### config.mk
export PLATFORM = asap7
export DESIGN_NAME = tm1637_resp_flat
export DESIGN_NICKNAME = d
export VERILOG_FILES = /design/src/rtl/tm1637_pkg.sv /design/src/rtl/tm1637_resp_if.sv /design/src/rtl/tm1637_bus_sync.sv /design/src/rtl/tm1637_resp.sv /design/src/flat_wrapper.sv
export SDC_FILE = /design/constraint.sdc
export NUM_CORES = 1
export LEC_CHECK = 0
export BUFFER_PORTS_ARGS = -buffer_cell BUFx3_ASAP7_75t_R
export CAP_MARGIN = 15
export CORE_MARGIN = 2
export CORE_UTILIZATION = 60
export CORNER = WC
export CTS_BUF_LIST = BUFx2_ASAP7_75t_R
export CTS_CLUSTER_DIAMETER = 5
export CTS_CLUSTER_SIZE = 28
export DETAILED_ROUTE_END_ITERATION = 10
export PLACE_DENSITY = 0.85
export RECOVER_POWER = 50
export SLEW_MARGIN = 20
export SYNTH_ARGS = -nofsm -noshare
export SYNTH_HDL_FRONTEND = slang
export SYNTH_SLANG_ARGS = --single-unit
### constraint.sdc
# times in ps, capacitances in fF
create_clock -name clk -period 1010 [get_ports clk]
set_input_delay 151.5 -clock clk [delete_from_list [all_inputs] [get_ports clk]]
set_output_delay 151.5 -clock clk [all_outputs]
set_load 5 [all_outputs]
### src/rtl/tm1637_pkg.sv
// Shared command-field constants, FSM state encoding and decode helper
// for the TM1637-style display bus responder.
package tm1637_pkg;

  localparam logic [1:0] CMD_NONE = 2'b00;
  localparam logic [1:0] CMD_DATA = 2'b01;
  localparam logic [1:0] CMD_DISP = 2'b10;
  localparam logic [1:0] CMD_ADDR = 2'b11;

  localparam int BIT_READ    = 1;
  localparam int BIT_FIXED   = 2;
  localparam int BIT_DISP_ON = 3;

  localparam logic [2:0] PTR_MAX = 3'd7;

  typedef enum logic [2:0] {
    ST_IDLE,
    ST_CMD,
    ST_WDATA,
    ST_RDATA,
    ST_ACK,
    ST_RACK
  } state_t;

  function automatic logic [1:0] cmd_kind(input logic [7:0] b);
    return b[7:6];
  endfunction

endpackage

### src/rtl/tm1637_resp_if.sv
// Two-wire display bus as seen at the pads: bus clock/data levels in,
// open-drain data pull-down out.
interface tm1637_resp_if;
  logic scl_in;
  logic sda_in;
  logic sda_en;
  logic sda_out;

  modport master (output scl_in, output sda_in, input sda_en, input sda_out);
  modport slave  (input scl_in, input sda_in, output sda_en, output sda_out);
endinterface

### src/rtl/tm1637_bus_sync.sv
// Synchronizes the asynchronous bus pads and emits one-cycle START, STOP,
// SCL-rise and SCL-fall pulses from the synchronized levels.
module tm1637_bus_sync #(
  parameter int SYNC_STAGES = 2
) (
  input  logic clk,
  input  logic rst,
  input  logic i_scl,
  input  logic i_sda,
  output logic o_sda,
  output logic o_start,
  output logic o_stop,
  output logic o_rise,
  output logic o_fall
);

  logic [SYNC_STAGES-1:0] r_scl_sync;
  logic [SYNC_STAGES-1:0] r_sda_sync;
  logic                   r_scl_d;
  logic                   r_sda_d;
  logic                   w_scl;
  logic                   w_sda;

  assign w_scl = r_scl_sync[SYNC_STAGES-1];
  assign w_sda = r_sda_sync[SYNC_STAGES-1];

  // Filled with 1 so a freshly reset chain looks like an idle bus.
  always_ff @(posedge clk) begin
    if (rst) begin
      r_scl_sync <= '1;
      r_sda_sync <= '1;
      r_scl_d    <= 1'b1;
      r_sda_d    <= 1'b1;
    end else begin
      r_scl_sync <= {r_scl_sync[SYNC_STAGES-2:0], i_scl};
      r_sda_sync <= {r_sda_sync[SYNC_STAGES-2:0], i_sda};
      r_scl_d    <= w_scl;
      r_sda_d    <= w_sda;
    end
  end

  assign o_sda   = w_sda;
  assign o_start = w_scl & r_scl_d & r_sda_d & ~w_sda;
  assign o_stop  = w_scl & r_scl_d & ~r_sda_d & w_sda;
  assign o_rise  = w_scl & ~r_scl_d;
  assign o_fall  = ~w_scl & r_scl_d;

endmodule

### src/rtl/tm1637_resp.sv
// TM1637-compatible bus responder: decodes data/address/display commands,
// stores display bytes, ACKs received bytes and shifts out the key-scan byte.
module tm1637_resp
  import tm1637_pkg::*;
#(
  parameter int NUM_GRIDS   = 6,
  parameter int SYNC_STAGES = 2
) (
  input  logic                   clk,
  input  logic                   rst,
  tm1637_resp_if.slave           bus,
  input  logic [7:0]             key_in,
  output logic [8*NUM_GRIDS-1:0] seg_data,
  output logic                   disp_on,
  output logic [2:0]             brightness,
  output logic                   frame_done
);

  logic w_sda, w_start, w_stop, w_rise, w_fall;

  tm1637_bus_sync #(.SYNC_STAGES(SYNC_STAGES)) u_sync (
    .clk     (clk),
    .rst     (rst),
    .i_scl   (bus.scl_in),
    .i_sda   (bus.sda_in),
    .o_sda   (w_sda),
    .o_start (w_start),
    .o_stop  (w_stop),
    .o_rise  (w_rise),
    .o_fall  (w_fall)
  );

  state_t     r_state, w_state_nxt;
  state_t     r_ret, w_ret_nxt;
  logic [2:0] r_rbit, w_rbit_nxt;
  logic       r_sda_en, w_sda_en_nxt;
  logic [3:0] r_bit_cnt;
  logic [7:0] r_shift;
  logic       r_lock;
  logic       r_fixed;
  logic [2:0] r_ptr;
  logic [7:0] r_key;
  logic       r_disp_on;
  logic [2:0] r_bright;
  logic       r_wrote;
  logic       r_frame_done;
  logic [7:0] r_seg [NUM_GRIDS];

  logic w_rx_active, w_byte_end, w_ptr_ok;
  logic w_set_mode, w_set_addr, w_set_disp, w_wr, w_cap_key;

  // A locked CMD state has already answered its command; later bytes are ignored.
  assign w_rx_active = (r_state == ST_WDATA) || (r_state == ST_CMD && !r_lock);
  assign w_byte_end  = w_rx_active && w_fall && (r_bit_cnt == 4'd8);
  assign w_ptr_ok    = (32'(r_ptr) < NUM_GRIDS);

  always_comb begin
    w_state_nxt = r_state;
    w_ret_nxt   = r_ret;
    w_rbit_nxt  = r_rbit;
    w_set_mode  = 1'b0;
    w_set_addr  = 1'b0;
    w_set_disp  = 1'b0;
    w_wr        = 1'b0;
    w_cap_key   = 1'b0;
    if (w_stop) begin
      w_state_nxt = ST_IDLE;
    end else if (w_start) begin
      w_state_nxt = ST_CMD;
    end else begin
      case (r_state)
        ST_CMD: begin
          if (w_byte_end) begin
            case (cmd_kind(r_shift))
              CMD_DATA: begin
                w_set_mode  = 1'b1;
                w_cap_key   = r_shift[BIT_READ];
                w_ret_nxt   = r_shift[BIT_READ] ? ST_RDATA : ST_CMD;
                w_state_nxt = ST_ACK;
              end
              CMD_ADDR: begin
                w_set_addr  = 1'b1;
                w_ret_nxt   = ST_WDATA;
                w_state_nxt = ST_ACK;
              end
              CMD_DISP: begin
                w_set_disp  = 1'b1;
                w_ret_nxt   = ST_CMD;
                w_state_nxt = ST_ACK;
              end
              CMD_NONE: w_state_nxt = ST_IDLE;
              default:  w_state_nxt = ST_IDLE;
            endcase
          end
        end
        ST_WDATA: begin
          if (w_byte_end) begin
            w_wr        = 1'b1;
            w_ret_nxt   = ST_WDATA;
            w_state_nxt = ST_ACK;
          end
        end
        ST_ACK: begin
          if (w_fall) begin
            w_state_nxt = r_ret;
            w_rbit_nxt  = 3'd0;
          end
        end
        ST_RDATA: begin
          if (w_fall) begin
            if (r_rbit == 3'd7) w_state_nxt = ST_RACK;
            else                w_rbit_nxt  = r_rbit + 3'd1;
          end
        end
        ST_RACK: begin
          if (w_fall) w_state_nxt = ST_CMD;
        end
        default: ;
      endcase
    end

    case (w_state_nxt)
      ST_ACK:   w_sda_en_nxt = 1'b1;
      ST_RDATA: w_sda_en_nxt = ~r_key[w_rbit_nxt];
      default:  w_sda_en_nxt = 1'b0;
    endcase
  end

  always_ff @(posedge clk) begin
    if (rst) begin
      r_state  <= ST_IDLE;
      r_ret    <= ST_CMD;
      r_rbit   <= 3'd0;
      r_sda_en <= 1'b0;
    end else begin
      r_state  <= w_state_nxt;
      r_ret    <= w_ret_nxt;
      r_rbit   <= w_rbit_nxt;
      r_sda_en <= w_sda_en_nxt;
    end
  end

  always_ff @(posedge clk) begin
    if (rst) begin
      r_bit_cnt    <= 4'd0;
      r_shift      <= 8'd0;
      r_lock       <= 1'b0;
      r_fixed      <= 1'b0;
      r_ptr        <= 3'd0;
      r_key        <= 8'd0;
      r_disp_on    <= 1'b0;
      r_bright     <= 3'd0;
      r_wrote      <= 1'b0;
      r_frame_done <= 1'b0;
      for (int g = 0; g < NUM_GRIDS; g++) r_seg[g] <= 8'd0;
    end else begin
      if (w_start || w_stop || w_byte_end) begin
        r_bit_cnt <= 4'd0;
      end else if (w_rx_active && w_rise && r_bit_cnt != 4'd8) begin
        r_shift   <= {w_sda, r_shift[7:1]};
        r_bit_cnt <= r_bit_cnt + 4'd1;
      end

      if (w_start)                                          r_lock <= 1'b0;
      else if (w_state_nxt == ST_CMD && r_state != ST_CMD) r_lock <= 1'b1;

      if (w_set_mode) r_fixed <= r_shift[BIT_FIXED];
      if (w_set_disp) begin
        r_disp_on <= r_shift[BIT_DISP_ON];
        r_bright  <= r_shift[2:0];
      end
      if (w_cap_key) r_key <= key_in;

      // Out-of-range pointers still advance, saturating rather than wrapping.
      if (w_set_addr)                             r_ptr <= r_shift[2:0];
      else if (w_wr && !r_fixed && r_ptr != PTR_MAX) r_ptr <= r_ptr + 3'd1;

      if (w_wr) begin
        for (int g = 0; g < NUM_GRIDS; g++) begin
          if (r_ptr == 3'(g)) r_seg[g] <= r_shift;
        end
      end

      if (w_start || w_stop)   r_wrote <= 1'b0;
      else if (w_wr && w_ptr_ok) r_wrote <= 1'b1;

      r_frame_done <= w_stop && r_wrote;
    end
  end

  always_comb begin
    seg_data = '0;
    for (int g = 0; g < NUM_GRIDS; g++) seg_data[g*8 +: 8] = r_seg[g];
  end

  assign bus.sda_en  = r_sda_en;
  assign bus.sda_out = 1'b0;
  assign disp_on     = r_disp_on;
  assign brightness  = r_bright;
  assign frame_done  = r_frame_done;

endmodule

### src/flat_wrapper.sv
// flat-port wrapper written by rule: the top's interface ports become plain ports
module tm1637_resp_flat import tm1637_pkg::*;
#(
  parameter int NUM_GRIDS   = 6,
  parameter int SYNC_STAGES = 2
)
  (clk, rst, key_in, seg_data, disp_on, brightness, frame_done, bus_scl_in, bus_sda_in, bus_sda_en, bus_sda_out);
  tm1637_resp_if bus_i ();
  input  logic clk;
  input  logic rst;
  input  logic [7:0] key_in;
  output logic [8*NUM_GRIDS-1:0] seg_data;
  output logic disp_on;
  output logic [2:0] brightness;
  output logic frame_done;
  input wire logic [$bits(bus_i.scl_in)-1:0] bus_scl_in;
  input wire logic [$bits(bus_i.sda_in)-1:0] bus_sda_in;
  output wire logic [$bits(bus_i.sda_en)-1:0] bus_sda_en;
  output wire logic [$bits(bus_i.sda_out)-1:0] bus_sda_out;
  assign bus_i.scl_in = bus_scl_in;
  assign bus_i.sda_in = bus_sda_in;
  assign bus_sda_en = bus_i.sda_en;
  assign bus_sda_out = bus_i.sda_out;
  tm1637_resp #(.NUM_GRIDS(NUM_GRIDS), .SYNC_STAGES(SYNC_STAGES)) u_core (.clk(clk), .rst(rst), .bus(bus_i), .key_in(key_in), .seg_data(seg_data), .disp_on(disp_on), .brightness(brightness), .frame_done(frame_done));
endmodule
Yosys cells after proc, flatten, opt, wreduce, memory -nomap -nowiden:

Memory sizes are Yosys's and may differ from the RTL's.
Index checks and enable logic that the tools add are counted.

* bitwise operators: 21
* equal/unequal tests: 24
* add/subtract/negate cells: 3
* $lt $le $gt $ge: 2
* multiplexer cells: 82
* reduce and logical (&&, ||, !) cells: 25

Operators by type and width (count)
* $mux W1: 51
* $mux W3: 17
* $mux W8: 6
* $eq A3 B3 Y1 const B: 6
* $pmux W3 S2: 3
* $eq A3 B2 Y1 const B: 5
* $pmux W3 S5: 1
* $logic_and A1 B1 Y1: 10
* $eq A3 B1 Y1 const B: 3
* $pmux W3 S3: 1
* $ne A4 B4 Y1 const B: 2
* $not A1 Y1: 8
* $and A1 B1 Y1: 7
* $add A3 B1 Y3 const B: 2
* $or A1 B1 Y1: 6
* $reduce_and A6 Y1: 1
* $reduce_or A2 Y1: 3
* $add A4 B1 Y4 const B: 1
* $eq A2 B2 Y1 const B: 2
* $eq A4 B4 Y1 const B: 1
* $lt A3 B4 Y1 const B: 1
* $ne A2 B1 Y1 const B: 2
* $reduce_bool A2 Y1: 2
* $bmux W1 S3: 1
* 12 further kinds: 15

* bits in writable memories: 48
* word-level logic and storage cells: 176
* register bits: 47
* memories kept: 1

Memory list
* u_core.r_seg: words 6, bits a word 8, read ports 6, clocked after memory_dff 0, write ports 6, RTL line tm1637_resp.sv:47 `logic [7:0] r_seg [NUM_GRIDS];`

Longest topological paths before layout:

Gate-level depths: netlist of run 1.

* depth after elaboration: 13
* depth in mapped cells: 10
* mapped depth without buffers: 7

By module:

Synthesis of run 1 repeated with hierarchy kept, for this count alone.

* cell total of the unflattened synthesis: 525
* area, all modules: 66.558 um^2

Modules (own cells, without submodules)
* tm1637_resp: seq. area each 25.661 um^2, cells each 504, area an instance 63.598 um^2, instances 1
* tm1637_bus_sync: seq. area each 1.750 um^2, cells each 21, area an instance 2.960 um^2, instances 1

Worst setup path after synthesis of run 1:

Ideal clock, no wire load.

* path type: register to register
* start: register u_core.r_bit_cnt[1]
* end: register u_core.r_key[6]
* slack: 498.9 ps
* path buffers: 3
* stages on the path, launching flop included: 11
* arrival: 484.2 ps
* library setup time: 26.8 ps
* clock period less this slack: 511.1 ps
* cell sequence: DFFHQNx1 -> AND2x4 -> AND5x2 -> INVx2 -> OR5x1 -> OR3x1 -> BUFx6f -> BUFx12f -> NAND2x1 -> OA211x2 -> BUFx6f

* longest elaborated chain between the ends: 6

Ends and longest elaborated chain
* start, declared: RTL line tm1637_resp.sv:37 `logic [3:0] r_bit_cnt;`
* start signal, assigned: RTL line tm1637_resp.sv:161 `r_bit_cnt <= r_bit_cnt + 4'd1;`
* $eq A4 B4 Y1: RTL line tm1637_resp.sv:54 `assign w_byte_end = w_rx_active && w_fall && (r_bit_cnt == 4'd8);`
* $logic_and A1 B1 Y1: RTL line tm1637_resp.sv:54
* $mux W1: RTL line tm1637_resp.sv:73 `if (w_byte_end) begin`
* $mux W1: RTL line tm1637_resp.sv:71 `case (r_state)`
* $mux W1: RTL line tm1637_resp.sv:68 `end else if (w_start) begin`
* $mux W1: RTL line tm1637_resp.sv:66 `if (w_stop) begin`
* end signal, assigned: RTL line tm1637_resp.sv:172 `if (w_cap_key) r_key <= key_in;`
* end, declared: RTL line tm1637_resp.sv:42 `logic [7:0] r_key;`

Every way passes these cells.
A chain may end at the register's enable or synchronous reset.

Worst setup path after layout of run 1:

* start: register u_core.r_state[0]
* end: register u_core.r_key[2]

* longest elaborated chain between the ends: 9
* elaborated cells between the ends (all ways): 10
* those cells by class: eq/ne (2); mux (4); reduce/logical (4)

Ends and longest elaborated chain
* start, declared: RTL line tm1637_resp.sv:33 `state_t r_state, w_state_nxt;`
* start signal, assigned: RTL line tm1637_resp.sv:136 `r_state <= w_state_nxt;`
* $eq A3 B1 Y1: RTL line tm1637_resp.sv:53, tm1637_resp.sv:71
* $logic_and A1 B1 Y1: RTL line tm1637_resp.sv:53 `assign w_rx_active = (r_state == ST_WDATA) || (r_state == ST_CMD && !r_lock);`
* $logic_or A1 B1 Y1: RTL line tm1637_resp.sv:53
* $logic_and A1 B1 Y1 (2 in series): RTL line tm1637_resp.sv:54
* $mux W1: RTL line tm1637_resp.sv:73
* $mux W1 *: RTL line tm1637_resp.sv:71
* $mux W1 *: RTL line tm1637_resp.sv:68
* $mux W1 *: RTL line tm1637_resp.sv:66

Every way passes the cells marked *; elsewhere a longest branch is shown, timed or not.

==> impl_metrics.xml, run 1 <==
<?xml version="1.0" encoding="UTF-8"?>
<metrics>
  <group name="logic_synthesis">
    <metric name="synthXorXnorAreaFrac" unit="">0.00740</metric>
    <metric name="synth_comb_area_leader" unit="">simple AND/OR/NAND/NOR gates</metric>
    <metric name="postSynthNetCount" unit="">531</metric>
    <metric name="syn-cell-area" unit="um^2">65.0</metric>
    <metric name="area_contributors_post_synth" unit="">DFFHQNx1_ASAP7_75t_R (42%), OAI21x1_ASAP7_75t_R (9.2%), OR3x1_ASAP7_75t_R (8.5%)</metric>
    <metric name="area_fraction_in_compound_gates_after_synthesis" unit="">0.200</metric>
    <metric name="synth_top_cell_by_area" unit="">DFFHQNx1_ASAP7_75t_R</metric>
    <metric name="yosys_register_bits" unit="">94</metric>
    <metric name="synth-warning-count" unit="">2</metric>
    <metric name="synthDominantCellAreaShare" unit="">0.422</metric>
    <metric name="ys_types" unit="">33</metric>
    <metric name="yosys.area_share.simple" unit="">0.233</metric>
    <metric name="synth_area_per_cell" unit="um^2">0.125</metric>
    <metric name="synthAdderAreaFrac" unit="">0</metric>
    <metric name="synthesis.instances" unit="">519</metric>
    <metric name="part_of_the_yosys_area_used_for_sequential_elements" unit="">0.422</metric>
  </group>
  <group name="global_routing">
    <metric name="gr-total-overflow" unit="">0</metric>
    <metric name="largest_net_degree_at_the_start_of_global_routing" unit="">60</metric>
    <metric name="grt_pass1_vias" unit="">3935</metric>
    <metric name="globalRouteTotalUtil" unit="">0.0716</metric>
    <metric name="grt_pass1_wl" unit="um">1970</metric>
  </group>
  <group name="timing">
    <metric name="timing_hold_violations_final" unit="">0</metric>
    <metric name="finalHoldWorstSlack" unit="ps">57.5</metric>
    <metric name="post-route-min-period" unit="ps">596</metric>
    <metric name="setup_repair_after_global_routing_missed_its_margin" unit="">false</metric>
    <metric name="period_share" unit="">0.590</metric>
    <metric name="final_critical_path_setup_slack" unit="ps">414</metric>
    <metric name="report.final.setup_viol" unit="">0</metric>
    <metric name="worstMarginPinSlew" unit="ps">227</metric>
    <metric name="fin_worst_skew" unit="ps">11.2</metric>
    <metric name="timing.final.max_slew_violations" unit="">0</metric>
    <metric name="maxClockFrequency" unit="MHz">1680</metric>
    <metric name="final_total_negative_setup_slack" unit="ps">0</metric>
    <metric name="max-slew-margin-rel" unit="">0.291</metric>
  </group>
  <group name="clocking">
    <metric name="cts_resized" unit="">0</metric>
    <metric name="cts.htree.levels" unit="">3</metric>
    <metric name="cts_tree" unit="">built</metric>
    <metric name="clock-root-buffer" unit="">BUFx2_ASAP7_75t_R</metric>
    <metric name="clkLatencyLatePin" unit="ps">106</metric>
    <metric name="numCtsBuffers" unit="">9</metric>
    <metric name="clkSlewWorstSetupHoldPaths" unit="ps">68</metric>
    <metric name="postCtsSetupRepairBufs" unit="">0</metric>
    <metric name="cts-root-to-sink-buffers" unit="">2</metric>
    <metric name="clock_sink_count" unit="">94</metric>
    <metric name="postCtsHoldBufs" unit="">0</metric>
  </group>
  <group name="placement">
    <metric name="place_inst" unit="">599</metric>
    <metric name="post-place-ws" unit="ps">435</metric>
    <metric name="portBuffers" unit="">65</metric>
    <metric name="dp.final_hpwl" unit="um">883</metric>
    <metric name="dpl_cell_area" unit="um^2">67.6</metric>
    <metric name="place_congestion" unit="">0.580</metric>
  </group>
  <group name="floorplanning">
    <metric name="placeableCoreArea" unit="um^2">103</metric>
    <metric name="initial_core_util" unit="">0.631</metric>
    <metric name="design.die.area" unit="um^2">208</metric>
    <metric name="ioPinCount" unit="">67</metric>
    <metric name="core.rowCount" unit="">37</metric>
    <metric name="dieHeight" unit="um">14.4</metric>
    <metric name="die_width" unit="um">14.4</metric>
  </group>
  <group name="critical_path">
    <metric name="crit_path_required_time" unit="ps">1091</metric>
    <metric name="r2r.worst_path.cells" unit="">7</metric>
    <metric name="critPathCaptureType" unit="">register</metric>
    <metric name="critical_path_class" unit="">register to register</metric>
    <metric name="cp_cell_sequence" unit="">INVx1, AND3x1, OAI21x1, OR5x1, OR3x1, NAND2x1, OA211x2</metric>
    <metric name="cp-start-kind" unit="">register</metric>
    <metric name="critical-path-slowest-cell" unit="">DFFHQNx1_ASAP7_75t_R</metric>
    <metric name="critPathMaxFanout" unit="">16</metric>
    <metric name="worst_path_largest_cell_delay" unit="ps">144</metric>
    <metric name="critical_path_arrival" unit="ps">677</metric>
  </group>
  <group name="job">
    <metric name="max_cap_viol_count" unit="">0</metric>
  </group>
  <group name="route">
    <metric name="firstDrtPassIters" unit="">4</metric>
    <metric name="routedWlPerCell" unit="um">2.00</metric>
    <metric name="postRouteAntennaNets" unit="">0</metric>
    <metric name="post-route-drc-count" unit="">0</metric>
    <metric name="total_length_of_routed_wires" unit="um">1230</metric>
    <metric name="routed_via_density" unit="">7.06</metric>
    <metric name="via_count" unit="">4354</metric>
    <metric name="initialDrtViolationCount" unit="">105</metric>
  </group>
  <group name="pwr">
    <metric name="report.power.total" unit="uW">130</metric>
    <metric name="power.static_leakage" unit="nW">955</metric>
    <metric name="power.ir.vdd_worst" unit="V">0.00107</metric>
    <metric name="power_density" unit="mW/mm^2">1900</metric>
  </group>
  <group name="run_status">
    <metric name="status" unit="">finished clean</metric>
  </group>
  <group name="finish">
    <metric name="layout.cells.most_common" unit="">DFFHQNx1_ASAP7_75t_R</metric>
    <metric name="instances_no_fill" unit="">617</metric>
    <metric name="num_antenna_cells" unit="">0</metric>
    <metric name="postLayoutCoreUtil" unit="">0.663</metric>
    <metric name="layout.cells.most_common_list" unit="">DFFHQNx1_ASAP7_75t_R (94), INVx1_ASAP7_75t_R (81), BUFx2_ASAP7_75t_R (66)</metric>
    <metric name="final_cell_area" unit="um^2">68.3</metric>
    <metric name="signed_area_change_from_the_synthesized_netlist_to_the_final_layout" unit="%">5.00</metric>
    <metric name="post_route_cells_drive_above_1_share" unit="">0.267</metric>
    <metric name="num-nets-final" unit="">550</metric>
  </group>
  <group name="worst_hold_path">
    <metric name="whs_path_depth" unit="">1</metric>
    <metric name="worst_hold_path_type" unit="">register to register</metric>
  </group>
</metrics>
-- power breakdown --
| group | internal (mW) | switching (mW) | leakage, nW |
|---|---|---|---|
| Clock | 0.00885 | 0.0281 | 14.1 |
| Sequential | 0.0866 | 0.000647 | 241 |
| Combinational | 0.00203 | 0.00265 | 700 |
-- synth_stat cells --
master                instances
NAND2x1_ASAP7_75t_R          34
BUFx2_ASAP7_75t_R            45
BUFx12f_ASAP7_75t_R           1
AND2x2_ASAP7_75t_R           12
AND3x1_ASAP7_75t_R           22
BUFx3_ASAP7_75t_R             5
OA211x2_ASAP7_75t_R          25
INVx1_ASAP7_75t_R            81
AOI21x1_ASAP7_75t_R           6
OR2x2_ASAP7_75t_R             6
AOI211x1_ASAP7_75t_R          2
AND2x4_ASAP7_75t_R            1
AO21x1_ASAP7_75t_R            6
TIELOx1_ASAP7_75t_R           1
NAND3x1_ASAP7_75t_R           1
OA21x2_ASAP7_75t_R           10
AO221x1_ASAP7_75t_R           2
XOR2x2_ASAP7_75t_R            1
NOR2x1_ASAP7_75t_R           11
AO33x2_ASAP7_75t_R            1
OR5x1_ASAP7_75t_R             3
AO32x1_ASAP7_75t_R            8
OAI21x1_ASAP7_75t_R          51
AOI22x1_ASAP7_75t_R           1
AND5x2_ASAP7_75t_R            1
BUFx6f_ASAP7_75t_R            9
OR3x1_ASAP7_75t_R            63
AND5x1_ASAP7_75t_R            2
DFFHQNx1_ASAP7_75t_R         94
INVx2_ASAP7_75t_R             2
XNOR2x2_ASAP7_75t_R           2
OR4x1_ASAP7_75t_R             7
AND4x1_ASAP7_75t_R            3
-- flip-flops by register name, summed over array words and instances, names as in the netlist, 3 cells and up --
register,count
u_core.r_shift,8
u_core.r_seg,48
u_core.r_bit_cnt,4
u_core.r_key,8
u_core.r_rbit,3
u_core.r_state,3
u_core.r_ptr,3
u_core.brightness,3
-- worst paths after layout --
path | start | endpoint | slack, ps
worst max register to register | u_core.r_state[0] | u_core.r_key[2] | 414
worst max-delay path | u_core.r_state[0] | u_core.r_key[2] | 414
worst min register to register | u_core.u_sync.r_scl_sync[0] | u_core.u_sync.r_scl_sync[1] | 58
worst min-delay path | u_core.u_sync.r_scl_sync[0] | u_core.u_sync.r_scl_sync[1] | 58
-- logic make-up after synthesis --
kind of cell / Yosys count
AO/OA/AOI/OAI: 112
XOR/XNOR: 3
buffers and inverters: 143
flip-flops: 94
other: 1
AND/OR/NAND/NOR: 166
-- worst max-delay path: cells and delay by family (launching register included) --
kind	cells	cell delay (ps)
AO/OA/AOI/OAI	2	73
buffers and inverters	1	45
flip-flops	1	144
AND/OR/NAND/NOR	4	304
-- layout make-up --
| type | instances | area (um^2) |
|---|---|---|
| Clock buffer | 9 | 0.656 |
| Timing Repair Buffer | 68 | 5.29 |
| Tap cell | 74 | 2.16 |
| Multi-Input combinational cell | 281 | 28.6 |
| Clock inverter | 7 | 0.437 |
| Tie cell | 1 | 0.0437 |
| Inverter | 83 | 3.66 |
| Fill cell | 551 | 34.8 |
| Sequential cell | 94 | 27.4 |
-- metal layers --
| metal | up-vias | wire, um | global-route usage |
|---|---|---|---|
| M4 | 42 | 106 | 0.0295 |
| M7 | - | 0 | 0 |
| M1 | 1740 | - | - |
| M2 | 2306 | 511 | 0.167 |
| M6 | 0 | 0 | 0 |
| M5 | 0 | 24 | 0.0159 |
| M3 | 266 | 588 | 0.136 |
Power figures use the tool's default switching activity.
==> run 2, diff against run 1 <==
Settings changed: ABC_AREA set to 1.
Clock period 1010 ps to 620 ps, I/O delays scaled along.
==> run 2 against run 1 <==
  * Synthesized area decreased by 1.7%
  * Register-to-register slack lost 360 ps
  * Sequential cell count unchanged
  * Wire length is 2.6% lower
  * Core utilization up 3.2 points
  * Final cell count increased by 1.5%
==> impl_metrics.xml, run 2 <==
<?xml version="1.0" encoding="UTF-8"?>
<metrics>
  <group name="run_status">
    <metric name="status" unit="">finished clean</metric>
  </group>
  <group name="placement">
    <metric name="dp.final_hpwl" unit="um">904</metric>
    <metric name="post-place-ws" unit="ps">90.8</metric>
    <metric name="place_inst" unit="">608</metric>
    <metric name="portBuffers" unit="">65</metric>
    <metric name="place_congestion" unit="">0.592</metric>
  </group>
  <group name="finish">
    <metric name="num_antenna_cells" unit="">0</metric>
    <metric name="largest_register_ffs" unit="">48</metric>
    <metric name="num-nets-final" unit="">559</metric>
    <metric name="signed_area_change_from_the_synthesized_netlist_to_the_final_layout" unit="%">11.4</metric>
    <metric name="instances_no_fill" unit="">626</metric>
    <metric name="layout_top_registers" unit="">u_core.r_seg (48), u_core.r_key (8), u_core.r_shift (8)</metric>
    <metric name="post_route_cells_drive_above_1_share" unit="">0.275</metric>
    <metric name="layout.cells.most_common" unit="">INVx1_ASAP7_75t_R</metric>
    <metric name="layout.cells.most_common_list" unit="">INVx1_ASAP7_75t_R (106), DFFHQNx1_ASAP7_75t_R (94), BUFx2_ASAP7_75t_R (72)</metric>
    <metric name="largest_register" unit="">u_core.r_seg</metric>
  </group>
  <group name="floorplanning">
    <metric name="initial_core_util" unit="">0.624</metric>
    <metric name="die_width" unit="um">14.3</metric>
    <metric name="ioPinCount" unit="">67</metric>
    <metric name="design.die.area" unit="um^2">205</metric>
    <metric name="placeableCoreArea" unit="um^2">102</metric>
    <metric name="core.rowCount" unit="">37</metric>
    <metric name="dieHeight" unit="um">14.3</metric>
  </group>
  <group name="logic_synthesis">
    <metric name="part_of_the_yosys_area_used_for_sequential_elements" unit="">0.429</metric>
    <metric name="synthXorXnorAreaFrac" unit="">0.00251</metric>
    <metric name="yosys_register_bits" unit="">94</metric>
    <metric name="dominant_register_cell_in_the_synthesized_netlist" unit="">DFFHQNx1_ASAP7_75t_R</metric>
    <metric name="synth_comb_area_leader" unit="">compound AO/OA/AOI/OAI gates</metric>
    <metric name="syn-cell-area" unit="um^2">63.9</metric>
    <metric name="asyncSetResetFlopFracSynth" unit="">0</metric>
    <metric name="synthAdderAreaFrac" unit="">0</metric>
    <metric name="synthesis.instances" unit="">484</metric>
    <metric name="synth_most_common_cell" unit="">INVx1_ASAP7_75t_R</metric>
    <metric name="area_contributors_post_synth" unit="">DFFHQNx1_ASAP7_75t_R (43%), OAI22x1_ASAP7_75t_R (11%), INVx1_ASAP7_75t_R (7.2%)</metric>
    <metric name="synth_top_cell_by_area" unit="">DFFHQNx1_ASAP7_75t_R</metric>
    <metric name="post_synth_most_frequent_cells" unit="">INVx1_ASAP7_75t_R (105), DFFHQNx1_ASAP7_75t_R (94), OAI22x1_ASAP7_75t_R (50)</metric>
    <metric name="yosys.area_share.simple" unit="">0.185</metric>
    <metric name="synth_area_per_cell" unit="um^2">0.132</metric>
    <metric name="ys_types" unit="">28</metric>
    <metric name="synth-warning-count" unit="">2</metric>
    <metric name="area_fraction_in_compound_gates_after_synthesis" unit="">0.277</metric>
    <metric name="postSynthNetCount" unit="">496</metric>
    <metric name="synthDominantCellAreaShare" unit="">0.429</metric>
  </group>
  <group name="timing">
    <metric name="worstMarginPinSlew" unit="ps">230</metric>
    <metric name="timing_hold_violations_final" unit="">0</metric>
    <metric name="setup_repair_after_global_routing_missed_its_margin" unit="">false</metric>
    <metric name="fin_worst_skew" unit="ps">12.4</metric>
    <metric name="max-slew-margin-rel" unit="">0.280</metric>
    <metric name="period_share" unit="">0.918</metric>
    <metric name="final_critical_path_setup_slack" unit="ps">51.1</metric>
    <metric name="report.final.setup_viol" unit="">0</metric>
    <metric name="maxClockFrequency" unit="MHz">1760</metric>
    <metric name="timing.final.max_slew_violations" unit="">0</metric>
    <metric name="final_total_negative_setup_slack" unit="ps">0</metric>
    <metric name="post-route-min-period" unit="ps">569</metric>
  </group>
  <group name="global_routing">
    <metric name="largest_net_degree_at_the_start_of_global_routing" unit="">24</metric>
    <metric name="grt_most_used_layer" unit="">M2</metric>
    <metric name="gr-usage-m2" unit="">0.164</metric>
    <metric name="globalRouteTotalUtil" unit="">0.0715</metric>
    <metric name="gr-total-overflow" unit="">0</metric>
    <metric name="grt_use_m4" unit="">0.0309</metric>
    <metric name="groute.layer.m3.usage" unit="">0.138</metric>
    <metric name="grt_pass1_vias" unit="">3911</metric>
    <metric name="grt_pass1_wl" unit="um">1950</metric>
  </group>
  <group name="route">
    <metric name="total_length_of_routed_wires" unit="um">1200</metric>
    <metric name="post-route-drc-count" unit="">0</metric>
    <metric name="firstDrtPassIters" unit="">6</metric>
    <metric name="postRouteAntennaNets" unit="">0</metric>
    <metric name="via_count" unit="">4135</metric>
    <metric name="routed_via_density" unit="">6.61</metric>
    <metric name="routedWlPerCell" unit="um">1.92</metric>
    <metric name="initialDrtViolationCount" unit="">87</metric>
  </group>
  <group name="critical_path">
    <metric name="critical-path-slowest-cell" unit="">DFFHQNx1_ASAP7_75t_R</metric>
    <metric name="critPathCaptureType" unit="">register</metric>
    <metric name="cp_cell_sequence" unit="">INVx4, AND3x1, INVx4, NOR2x1, AND3x1, NAND2x1, NAND2x1, OAI22x1</metric>
    <metric name="critical_path_class" unit="">register to register</metric>
    <metric name="crit_path_required_time" unit="ps">722</metric>
    <metric name="critical_path_arrival" unit="ps">671</metric>
    <metric name="cp-start-kind" unit="">register</metric>
    <metric name="critPathMaxFanout" unit="">9</metric>
    <metric name="worst_path_largest_cell_delay" unit="ps">145</metric>
  </group>
  <group name="pwr">
    <metric name="sw_frac_of_total" unit="">0.268</metric>
    <metric name="power.static_leakage" unit="nW">913</metric>
    <metric name="power.ir.vdd_worst" unit="V">0.00159</metric>
    <metric name="sequentialPowerShare" unit="">0.633</metric>
    <metric name="cell_internal_pwr" unit="uW">164</metric>
    <metric name="power_density" unit="mW/mm^2">3160</metric>
    <metric name="combPwrFrac" unit="">0.053</metric>
    <metric name="p_switching" unit="uW">60.3</metric>
    <metric name="share_clk_of_total_power" unit="">0.314</metric>
  </group>
  <group name="clocking">
    <metric name="clkLatencyLatePin" unit="ps">107</metric>
    <metric name="clock-root-buffer" unit="">BUFx2_ASAP7_75t_R</metric>
    <metric name="postCtsSetupRepairBufs" unit="">0</metric>
    <metric name="clock_sink_count" unit="">94</metric>
    <metric name="cts-root-to-sink-buffers" unit="">2</metric>
    <metric name="clkSlewWorstSetupHoldPaths" unit="ps">78</metric>
    <metric name="numCtsBuffers" unit="">9</metric>
    <metric name="cts.htree.levels" unit="">3</metric>
    <metric name="cts_tree" unit="">built</metric>
  </group>
  <group name="job">
    <metric name="max_cap_viol_count" unit="">0</metric>
  </group>
  <group name="worst_hold_path">
    <metric name="worst_hold_path_type" unit="">input port to register</metric>
  </group>
</metrics>
[run 2: cell count changes after synthesis, sizes merged, moves of 7 or more]
cell,change
INV,+28
OR3,-55
OAI22,+50
NAND3,+7
AO32,-8
AO21,+11
AOI21,+27
OA21,+17
OA211,-25
OAI21,-34
AND3,-11
NOR2,+20
BUF,-39
[run 2: cell type report]
class	count	area, um^2
Fill cell	552	31.3
Timing Repair Buffer	73	5.47
Clock buffer	9	0.656
Inverter	111	4.99
Tie cell	1	0.0437
Tap cell	74	2.16
Sequential cell	94	27.4
Clock inverter	7	1.09
Multi-Input combinational cell	257	29.4
[run 2: logic make-up (layout without fill, tap and decap cells)]
family,Yosys count,count (layout)
buffers and inverters,132,200
AO/OA/AOI/OAI,146,146
XOR/XNOR,1,1
other,1,1
flip-flops,94,94
AND/OR/NAND/NOR,110,110
[run 2: power by group through the flow]
stage	combinational (mW)	sequential (mW)	clock [mW]
finish	0.0120	0.142	0.0705
global route	0.0126	0.142	0.0756
CTS	0.0121	0.142	0.0707
detailed placement	0.0121	0.148	0
global placement	0.0119	0.148	0
floorplan	0.00995	0.148	0
[run 2: worst paths after layout]
path	from	end	slack, ps	cells after the start
worst min register to register	u_core.u_sync.r_scl_sync[0]	u_core.u_sync.r_scl_sync[1]	65	1
worst max-delay path	u_core.r_state[1]	u_core.r_seg[0][42]	51	8
worst min-delay path	key_in[6]	u_core.r_key[6]	19	4
worst max register to register	u_core.r_state[1]	u_core.r_seg[0][42]	51	8
[run 2: per-layer routing]
layer / share of wire / wire length [um]
M7: 0 / 0
M4: 0.089 / 107
M5: 0.018 / 21
M2: 0.40 / 480
M6: 0 / 0
M3: 0.49 / 590
[run 2: timing repair]
action / 4_1_cts / 5_1_grt
endpoints found under the hold margin: 0 / 2
gates resized for setup: 0 / 0
hold buffers: 0 / 2
[run 2: worst max-delay path, delay by kind of cell, from the launching register on]
kind / cells / cell delay (ps)
AO/OA/AOI/OAI: 1 / 34
buffers and inverters: 2 / 56
flip-flops: 1 / 145
AND/OR/NAND/NOR: 5 / 328
[run 2: per-stage QoR]
stage | util | power [mW] | hold WS [ps] | area [um^2]
2_1_floorplan | - | 0.158 | 67.4 | 63.9
3_3_place_gp | 0.687 | 0.160 | 68.1 | 70.4
3_5_place_dp | 0.687 | 0.160 | 67.7 | 70.4
4_1_cts | 0.704 | 0.225 | 3.07 | 72.2
5_1_grt | 0.694 | 0.231 | 8.44 | 71.2
6_report | 0.694 | 0.225 | 18.6 | 71.2
